[src/rtl/mnist_pkg.sv]
// Shared definitions for the MNIST accelerator: layer sizes, datapath widths,
// memory bank select encodings and the layer sequencer state set.
package mnist_pkg;

  localparam int IMG_SIZE = 784;  // layer-1 inputs (pixels)
  localparam int HID_SIZE = 32;   // layer-2 inputs (hidden neurons)
  localparam int OUT_SIZE = 10;   // output classes
  localparam int ACC_W    = 20;   // MAC accumulator width
  localparam int DATA_W   = 8;    // pixel / weight width
  localparam int RELU_CYC = 2;    // cycles the ReLU phase is held (>= 1)
  localparam int ROW_W    = 10;   // row index / sweep counter width
  localparam int CNT_W    = 10;   // elapsed-cycle counter width

  // Weight memory bank select
  typedef enum logic [1:0] {
    SEL_NONE   = 2'd0,
    SEL_L1     = 2'd1,
    SEL_L2     = 2'd2,
    SEL_ARGMAX = 2'd3
  } layer_sel_e;

  typedef enum logic [3:0] {
    IDLE, LOAD, L1_CLR, L1_COMP, RELU, L2_CLR, L2_COMP, ARGMAX, DONE
  } state_e;

  // A run is in progress in every state except IDLE and DONE.
  function automatic logic is_busy(input state_e s);
    return (s != IDLE) && (s != DONE);
  endfunction

endpackage

[src/rtl/mnist_row_counter.sv]
// Clearable up-counter with a terminal-count flag. The sequencer uses one
// instance for the L1 sweep, the ReLU hold and the L2 sweep by changing the
// terminal value per state. Clear has priority over enable.
module mnist_row_counter #(
  parameter int W = 10
) (
  input  logic         clk,
  input  logic         rst,
  input  logic         clr,
  input  logic         en,
  input  logic [W-1:0] term,
  output logic [W-1:0] cnt,
  output logic         tc
);

  logic [W-1:0] cnt_q, cnt_d;

  // Next count: clear wins, otherwise step when enabled.
  always_comb begin
    cnt_d = cnt_q;
    if (clr)     cnt_d = '0;
    else if (en) cnt_d = cnt_q + 1'b1;
  end

  // Count register.
  // NOTE: sequential state is written with <= only, so every flop samples
  // pre-edge values regardless of block ordering in simulation.
  always_ff @(posedge clk or negedge rst) begin
    if (!rst) cnt_q <= '0;
    else      cnt_q <= cnt_d;
  end

  assign cnt = cnt_q;
  assign tc  = (cnt_q == term);

endmodule

[src/rtl/mnist_layer_sequencer.sv]
// Central control FSM of the MNIST accelerator: one inference per start
// request (load, L1 sweep, ReLU, L2 sweep, argmax latch), Moore outputs
// decoded from the state register.
// Optional: define SEQ_SOFT_ABORT_EN to add an 'abort' input that returns any
// busy state to IDLE, holding cycle_cnt and never raising done.
module mnist_layer_sequencer
  import mnist_pkg::*;
(
  input  logic             clk,
  input  logic             rst,
  input  logic             start,
`ifdef SEQ_SOFT_ABORT_EN
  input  logic             abort,
`endif
  output logic             done,
  output logic             busy,
  output logic [1:0]       layer_sel,
  output logic [ROW_W-1:0] row_idx,
  output logic             mac_en_l1,
  output logic             mac_clr_l1,
  output logic             mac_en_l2,
  output logic             mac_clr_l2,
  output logic             load_img,
  output logic             comp_l1,
  output logic             apply_relu,
  output logic             comp_l2,
  output logic             find_max,
  output logic [CNT_W-1:0] cycle_cnt
);

  state_e           state_q, state_d;
  logic [CNT_W-1:0] cyc_q, cyc_d;
  logic [ROW_W-1:0] row_cnt, row_term;
  logic             row_tc, row_clr, row_en;
  logic             abort_hit;

  // Soft abort request, only meaningful while a run is in progress.
  always_comb begin
`ifdef SEQ_SOFT_ABORT_EN
    abort_hit = abort && is_busy(state_q);
`else
    abort_hit = 1'b0;
`endif
  end

  // Terminal sweep value for the phase currently being timed.
  always_comb begin
    case (state_q)
      L1_COMP: row_term = ROW_W'(IMG_SIZE - 1);
      RELU:    row_term = ROW_W'(RELU_CYC - 1);
      L2_COMP: row_term = ROW_W'(HID_SIZE - 1);
      default: row_term = '0;
    endcase
  end

  // Next-state logic.
  // NOTE: every always_comb output gets a default first, so no path can
  // leave it unassigned and infer a latch.
  always_comb begin
    state_d = state_q;
    case (state_q)
      IDLE:    if (start) state_d = LOAD;
      LOAD:    state_d = L1_CLR;
      L1_CLR:  state_d = L1_COMP;
      L1_COMP: if (row_tc) state_d = RELU;
      RELU:    if (row_tc) state_d = L2_CLR;
      L2_CLR:  state_d = L2_COMP;
      L2_COMP: if (row_tc) state_d = ARGMAX;
      ARGMAX:  state_d = DONE;
      DONE:    if (!start) state_d = IDLE;
      default: state_d = IDLE;
    endcase
    if (abort_hit) state_d = IDLE;
  end

  // The sweep counter restarts on every state change and runs only in the
  // timed phases.
  assign row_clr = (state_d != state_q);
  assign row_en  = (state_q == L1_COMP) || (state_q == RELU) || (state_q == L2_COMP);

  mnist_row_counter #(.W(ROW_W)) u_row_cnt (
    .clk  (clk),
    .rst  (rst),
    .clr  (row_clr),
    .en   (row_en),
    .term (row_term),
    .cnt  (row_cnt),
    .tc   (row_tc)
  );

  // Elapsed cycles: zero on entry to LOAD, saturating step while busy,
  // frozen in DONE, cleared when a completed run returns to IDLE and held
  // when a run is aborted.
  always_comb begin
    cyc_d = cyc_q;
    if (state_q == IDLE && state_d == LOAD)
      cyc_d = '0;
    else if (state_q == DONE && state_d == IDLE)
      cyc_d = '0;
    else if (is_busy(state_q) && !abort_hit)
      cyc_d = (cyc_q == '1) ? cyc_q : cyc_q + 1'b1;
  end

  // State and elapsed-cycle registers.
  always_ff @(posedge clk or negedge rst) begin
    if (!rst) begin
      state_q <= IDLE;
      cyc_q   <= '0;
    end else begin
      state_q <= state_d;
      cyc_q   <= cyc_d;
    end
  end

  // Moore output decode.
  always_comb begin
    layer_sel  = SEL_NONE;
    load_img   = 1'b0;
    mac_clr_l1 = 1'b0;
    comp_l1    = 1'b0;
    apply_relu = 1'b0;
    mac_clr_l2 = 1'b0;
    comp_l2    = 1'b0;
    find_max   = 1'b0;
    case (state_q)
      LOAD:    load_img = 1'b1;
      L1_CLR:  begin mac_clr_l1 = 1'b1; layer_sel = SEL_L1; end
      L1_COMP: begin comp_l1    = 1'b1; layer_sel = SEL_L1; end
      RELU:    begin apply_relu = 1'b1; layer_sel = SEL_L1; end
      L2_CLR:  begin mac_clr_l2 = 1'b1; layer_sel = SEL_L2; end
      L2_COMP: begin comp_l2    = 1'b1; layer_sel = SEL_L2; end
      ARGMAX:  begin find_max   = 1'b1; layer_sel = SEL_ARGMAX; end
      default: ;
    endcase
  end

  assign mac_en_l1 = comp_l1;
  assign mac_en_l2 = comp_l2;
  assign busy      = is_busy(state_q);
  assign done      = (state_q == DONE);
  assign row_idx   = (comp_l1 || comp_l2) ? row_cnt : '0;
  assign cycle_cnt = cyc_q;

endmodule

[config.mk]
export PLATFORM = asap7
export DESIGN_NAME = mnist_layer_sequencer
export DESIGN_NICKNAME = d
export VERILOG_FILES = /design/src/rtl/mnist_pkg.sv /design/src/rtl/mnist_row_counter.sv /design/src/rtl/mnist_layer_sequencer.sv
export SDC_FILE = /design/constraint.sdc
export NUM_CORES = 1
export LEC_CHECK = 0
export BUFFER_PORTS_ARGS = -buffer_cell BUFx2_ASAP7_75t_R
export CORE_MARGIN = 1.2
export CORE_UTILIZATION = 50
export CORNER = BC
export DETAILED_ROUTE_END_ITERATION = 10
export PLACE_DENSITY = 0.83
export SLEW_MARGIN = 5
export SYNTH_ARGS = -nofsm -noshare
export SYNTH_HDL_FRONTEND = slang
export SYNTH_SLANG_ARGS = --single-unit
[constraint.sdc]
# times in ps, capacitances in fF
create_clock -name clk -period 210 [get_ports clk]
set_input_delay 10.5 -clock clk [delete_from_list [all_inputs] [get_ports clk]]
set_output_delay 10.5 -clock clk [all_outputs]
set_load 2 [all_outputs]
==> qor.yml, run 1 <==
yosys:
  yosys.area_share.adder_pct: 0
  synthSimpleGateAreaFrac_pct: 31.5
  avgSynthCellArea_um2: 0.136
  synth_compound_area_share_pct: 14.3
  ys_ff_latch: 24
  netlist_area_um2: 23.4
  synth_xor_area_share_pct: 7.59
  syn_inst: 172
  synth_cell_types: 36
  yosysSeqAreaShare_pct: 38.8
  synth_comb_area_leader: "simple AND/OR/NAND/NOR gates"
  yosysWarningCount: 1
pwr:
  p_leak_nw: 20.5
  seq_power_share_pct: 18.1
  p_sw_uw: 495
  internal_power_uw: 661
  power_frac_comb_pct: 75.0
  pwr_density_cell_nw_per_um2: 35100
  p_sw_share_pct: 42.8
  power_mw: 1.16
  irDropWorstVdd_v: 0.00827
  clkPwrFrac_pct: 6.9
worst_setup_path:
  worstPathMaxFanout: 4
  critPathKind: "flop to flop"
  cp-end-kind: "flop"
  cp_data_arrival_time_ps: 243
  cp-start-kind: "flop"
  cp.required_ps: 238
drt:
  vias: 1947
  wire_per_inst_um: 1.55
  vias_per_cell: 6.05
  ant_nets: 0
  drc: 0
  dr.pass1.iters: 4
  routed_wl_um: 498
  drtIter0Drc: 49
cts:
  cts_root_buf: "BUFx2"
  cts_max_path_buffers: 2
  cts_tree: "built"
  cts_sinks: 24
  clk_latency_ps: 37
  htree_levels: 1
  clk_pin_slew_ps: 33
  cts_buffers: 3
sta:
  hold_ws_ps: -1.11
  finalCritPeriodShare_pct: 103
  setup_slack_ps: -5.55
  clock_skew_ps: 3.59
  setup_viol: 12
  slew-limit-headroom_pct: 72.7
  tightest_slew_ps: 87.3
  max_freq_mhz: 4640
  report.final.slew_viol_count: 0
  setup_tns_ps: -41.1
  period_minus_slack_ps: 216
  final_hold_viol_count: 2
  rsz0062_at_grt: "true"
placed_design:
  placed_cells: 308
  gp_congestion: 0.511
  dpl_cell_area_um2: 31.1
  dp_hpwl_um: 383
  pre_cts_ws_ps: -4.67
  port-buffer-count: 35
cells_and_area:
  area_growth_pct: 40.7
  fin_util_pct: 75.4
  design_area_um2: 33.0
  nNetsFinal: 278
  num_antenna_cells: 0
  instances_no_fill: 322
  layout-drive-gt1-share_pct: 48.5
grt:
  overflow: 0
  grt_start_max_net_pins: 25
  groute.usage.overall_pct: 6.99
  grt_pass1_vias: 1813
  grt_pass1_wl_um: 792
run_status:
  status: "finished with violations"
  failed_checks: "negative hold slack, negative setup slack"
hold_path:
  hp-class: "input port to async pin"
floorplanning:
  die_height_um: 9.25
  design.die.area_um2: 85.5
  fp.dieW_um: 9.25
  core_um2: 43.7
  io_pins: 36
  num_rows: 24
  initial_core_util_pct: 53.6
job:
  drv_cap: 0
==> critical path: stages, from the launching register on <==
cell and delay, ps:
DFFASRHQNx1 54, BUFx3 19, XNOR2x1 14, OR3x1 28
OR2x2 20, AOI221x1 17, BUFx3 18, OA211x2 19
OA21x2 16
==> layout by cell type (no fill, tap or decap), types with 2 or more instances in the layout <==
cell type and instances:
AND3x1 17, BUFx2 29, INVx3 3, OA21x2 3
DFFASRHQNx1 24, OR5x1 2, AO21x1 7, BUFx3 49
OR3x1 13, OR2x2 4, OR4x1 3, XNOR2x2 6
TIEHIx1 24, AND2x2 10, OAI22x1 2, INVx1 14
OA211x2 3, NAND2x1 9, BUFx6f 9, AND2x4 2
NAND2x2 2, XOR2x2 4, NOR2x1 13, OAI21x1 6
INVx2 2
==> power groups by stage <==
stage / combinational (mW) / clock [mW] / sequential [mW]
after floorplan: 0.536 / 0 / 0.217
after global placement: 0.763 / 0 / 0.212
after detailed placement: 0.770 / 0 / 0.214
after CTS: 0.796 / 0.0797 / 0.208
after global routing: 0.903 / 0.0843 / 0.211
final: 0.867 / 0.0795 / 0.209
==> state kept, by name (all words and copies together) (netlist names) <==
register,count
cycle_cnt,10
u_row_cnt.cnt,10
state_q,4
==> Yosys cell counts <==
cell type | count | share of area [%]
AND2x2 | 11 | 4.1
AND2x4 | 1 | 0.62
AND3x1 | 18 | 6.7
AND4x1 | 1 | 0.44
AO211x2 | 1 | 1.0
AO21x1 | 7 | 2.6
AO21x2 | 1 | 0.44
AO221x1 | 1 | 0.62
AOI21x1 | 1 | 0.50
AOI221x1 | 1 | 0.87
AOI22x1 | 1 | 0.62
BUFx2 | 7 | 2.2
BUFx6f | 3 | 1.9
DFFASRHQNx1 | 24 | 39
INVx1 | 16 | 3.0
INVx2 | 1 | 0.25
INVx3 | 1 | 0.31
NAND2x1 | 10 | 3.7
NAND2x2 | 1 | 0.62
NAND3x1 | 1 | 0.68
NOR2x1 | 13 | 4.9
NOR2x2 | 1 | 0.62
OA211x2 | 3 | 1.5
OA21x2 | 3 | 1.3
OA33x2 | 1 | 0.62
OAI21x1 | 6 | 3.0
OAI22x1 | 2 | 1.2
OR2x2 | 4 | 1.5
OR3x1 | 13 | 4.9
OR3x2 | 1 | 0.44
OR4x1 | 3 | 1.3
OR5x1 | 2 | 1.0
TIEHIx1 | 1 | 0.19
XNOR2x1 | 1 | 0.75
XNOR2x2 | 6 | 4.1
XOR2x2 | 4 | 2.7
==> cell families after synthesis <==
| group | Yosys count |
|---|---|
| xor gates and xnor gates | 11 |
| AOI/OAI and AO/OA | 28 |
| and+or+nand+nor | 80 |
| other | 1 |
| buffers and inverters | 28 |
| DFF | 24 |
==> path summary, 6_finish.rpt <==
check	from	to	slack, ps	cells past startpoint
setup / recovery	state_q[0]	state_q[0]	-6	8
hold / removal	rst	u_row_cnt.cnt[6]	-1	3
setup reg to reg	state_q[0]	state_q[0]	-6	8
hold reg to reg	cycle_cnt[9]	cycle_cnt[9]	44	1
max in group asynchronous	rst	u_row_cnt.cnt[2]	185	3
min in group clk	start	cycle_cnt[9]	10	4
==> final cells by class <==
class | instances | area [µm²]
clock buffers | 3 | 0.219
clock inverters | 1 | 0.0729
fillers | 233 | 10.8
inverters | 18 | 0.875
multi-input cells | 119 | 12.6
flip-flops and latches | 24 | 9.10
well taps | 48 | 1.40
tie cells | 24 | 1.05
repair buffers | 85 | 7.61
==> layer usage <==
| layer | GRT usage (%) | vias to the layer above | routed length [µm] |
|---|---|---|---|
| M2 | 13.5 | 1060 | 162 |
| M1 | - | 754 | - |
| M5 | 1.56 | 0 | 12 |
| M7 | 0 | - | 0 |
| M4 | 2.39 | 19 | 50 |
| M6 | 0 | 0 | 0 |
| M3 | 16.0 | 114 | 273 |
==> timing repair <==
| action | CTS | global route |
|---|---|---|
| hold endpoints to repair | 25 | 0 |
| hold buffers | 3 | 0 |
| cloned | 0 | 0 |
| resized for setup | 1 | 28 |
| pin swaps | 5 | 9 |
| setup endpoints to repair | 15 | 30 |
| setup buffers | 3 | 4 |
Note: power is estimated with default switching activity, not from simulation.
==> run 2: changes to the inputs <==
--- a/config.mk
+++ b/config.mk
@@ -5,12 +5,14 @@
 export SDC_FILE = /design/constraint.sdc
 export NUM_CORES = 1
 export LEC_CHECK = 0
+export ABC_AREA = 1
 export BUFFER_PORTS_ARGS = -buffer_cell BUFx2_ASAP7_75t_R
+export CAP_MARGIN = 5
 export CORE_MARGIN = 1.2
-export CORE_UTILIZATION = 50
+export CORE_UTILIZATION = 51
 export CORNER = BC
 export DETAILED_ROUTE_END_ITERATION = 10
-export PLACE_DENSITY = 0.83
+export PLACE_DENSITY = 0.84
 export SLEW_MARGIN = 5
 export SYNTH_ARGS = -nofsm -noshare
 export SYNTH_HDL_FRONTEND = slang
==> constraint.sdc (replaced) <==
# times in ps, capacitances in fF
create_clock -name clk -period 197 [get_ports clk]
set_input_delay 9.85 -clock clk [delete_from_list [all_inputs] [get_ports clk]]
set_output_delay 9.85 -clock clk [all_outputs]
set_load 2 [all_outputs]
==> run 2 against run 1 <==
The flow finishes with violations (negative setup slack). First-iteration DRC count shrank 37%. Final cell count grew 18%. Area after synthesis up 12%. Clock skew is 0.059 ps higher. Sequential power is 7% higher. Total power up 33%.
==> qor.yml, run 2 <==
run_status:
  status: "finished with violations"
  failed_checks: "negative setup slack"
sta:
  max_freq_mhz: 4140
  period_minus_slack_ps: 242
  setup_tns_ps: -1028
  tightest_slew_ps: 80.6
  setup_slack_ps: -44.6
  finalCritPeriodShare_pct: 123
  clock_skew_ps: 3.64
  setup_viol: 34
  rsz0062_at_grt: "true"
  final_hold_viol_count: 0
  slew-limit-headroom_pct: 74.8
  report.final.slew_viol_count: 0
cts:
  htree_levels: 1
  cts_max_path_buffers: 2
  clk_latency_ps: 37
  cts_sinks: 24
  cts_tree: "built"
  cts_buffers: 3
  cts_root_buf: "BUFx2"
  clk_pin_slew_ps: 29
floorplanning:
  io_pins: 36
  fp.dieW_um: 9.58
  num_rows: 26
  core_um2: 50.0
  design.die.area_um2: 91.8
  die_height_um: 9.58
  initial_core_util_pct: 52.6
worst_setup_path:
  critPathKind: "flop to flop"
  rr_startpoint: "state_q[0]"
  cp_data_arrival_time_ps: 265
  rrSetupSlack_ps: -45
  worstPathMaxFanout: 5
  rr_worst_depth: 10
  cp.required_ps: 220
  cp-end-kind: "flop"
  crit_path_start: "state_q[0]"
  r2r_end: "cycle_cnt[4]"
  cp-start-kind: "flop"
cells_and_area:
  layout-drive-gt1-share_pct: 49.5
  layout_commonest_cell: "BUFx3"
  nNetsFinal: 331
  layout_common_cells: "BUFx3 (74), INVx1 (28), BUFx2 (27)"
  area_growth_pct: 48.7
  num_antenna_cells: 0
  fill_cells: 213
yosys:
  synth_ff_type: "DFFASRHQNx1"
  synthSimpleGateAreaFrac_pct: 34.7
  syn_inst: 202
  yosysTopAreaCell: "DFFASRHQNx1"
  synth_compound_area_share_pct: 14.4
  avgSynthCellArea_um2: 0.130
  yosysWarningCount: 1
  ys_ff_latch: 24
  synth_comb_area_leader: "simple AND/OR/NAND/NOR gates"
  yosysSeqAreaShare_pct: 34.6
  synthTopCellsByArea: "DFFASRHQNx1 (35%), NOR2x1 (10%), XOR2x2 (8.5%)"
  synth.top_cell.area_share_pct: 34.6
  synthTopCellsByCount: "INVx1 (32), NOR2x1 (31), DFFASRHQNx1 (24)"
  async_reset_ff_share_pct: 100
  netlist_area_um2: 26.3
  synth_xor_area_share_pct: 8.54
  yosys.area_share.adder_pct: 0
  yosysMostFrequentCell: "INVx1"
  synth_cell_types: 25
drt:
  vias: 2235
  ant_nets: 0
  drc: 0
  vias_per_cell: 5.90
  drtIter0Drc: 31
  wire_per_inst_um: 1.58
  routed_wl_um: 598
  dr.pass1.iters: 4
grt:
  overflow: 0
  grt_use_m3_pct: 18.0
  m4_usage_pct: 1.50
  grt_pass1_wl_um: 943
  groute.usage.overall_pct: 8.12
  busiest_layer: "M3"
  grt_use_m2_pct: 16.7
  grt_pass1_vias: 2051
  grt_start_max_net_pins: 25
hold_path:
  hp-class: "input port to async pin"
placed_design:
  port-buffer-count: 35
  dp_hpwl_um: 443
  gp_congestion: 0.563
pwr:
  irDropWorstVdd_v: 0.0109
  power_mw: 1.53
  p_leak_nw: 24.9
  pwr_density_cell_nw_per_um2: 39200
job:
  drv_cap: 0
-- run 2: worst max-delay path: stages (launching register included) --
cell and delay (ps):
DFFASRHQNx1 61, NOR2x2 21, NAND2x2 18, NAND2x1 10, XOR2x2 31, OR2x2 17, OAI21x1 8, AOI21x1 18
BUFx3 19, NAND2x2 12, AOI21x1 11
-- run 2: worst max-delay path by stage --
stage | endpoint | depth (start not counted)
6_report | cycle_cnt[4] | 10
3_3_place_gp | u_row_cnt.cnt[5] | 12
4_1_cts | u_row_cnt.cnt[7] | 11
5_1_grt | u_row_cnt.cnt[3] | 12
2_1_floorplan | u_row_cnt.cnt[0] | 9
3_5_place_dp | u_row_cnt.cnt[0] | 12
-- run 2: cell type report --
| class | instances | area, µm² | share of cell area, % |
|---|---|---|---|
| Tie cell | 24 | 1.05 | 2.68 |
| Sequential cell | 24 | 9.10 | 23.3 |
| Timing Repair Buffer | 103 | 8.95 | 22.9 |
| Tap cell | 52 | 1.52 | 3.88 |
| Inverter | 32 | 1.49 | 3.80 |
| Multi-Input combinational cell | 140 | 16.6 | 42.5 |
| Clock buffer | 4 | 0.394 | 1.01 |
-- run 2: kinds of logic after synthesis --
family	Yosys count
AO/OA/AOI/OAI	34
other	1
XOR/XNOR	14
flip-flops	24
AND/OR/NAND/NOR	90
buffers and inverters	39
-- run 2: metal layers --
layer  part of all wire [%]  wire length [µm]
M2                       33               196
M3                       53               319
M4                      9.9                59
M5                      3.8                23
M6                        0                 0
M7                        0                 0
-- run 2: what timing repair did --
item	in CTS	in global routing
cloned	3	0
pin swaps	18	3
resized for setup	20	13
setup buffers	6	1
endpoints found under the setup margin	37	39
hold buffers	3	0
hold endpoints to repair	25	0
-- run 2: metrics by stage --
stage	cells	cell area [µm²]	setup WS, ps	util, %	hold WS (ps)
floorplan	225	27.7	-42.3	-	-7.05
global placement	362	36.3	-35.3	72.6	22.4
detailed placement	362	36.3	-42.6	72.6	23.0
CTS	378	38.5	-42.4	76.9	2.32
global route	379	39.1	-54.3	78.2	1.32
finish	379	39.1	-44.6	78.2	0.723
-- run 2: where the power goes --
| group | total (mW) | switching, mW | internal (mW) |
|---|---|---|---|
| clock | 0.0997 | 0.0559 | 0.0437 |
| sequential | 0.223 | 0.0379 | 0.185 |
| combinational | 1.21 | 0.675 | 0.533 |
| total | 1.53 | 0.769 | 0.762 |
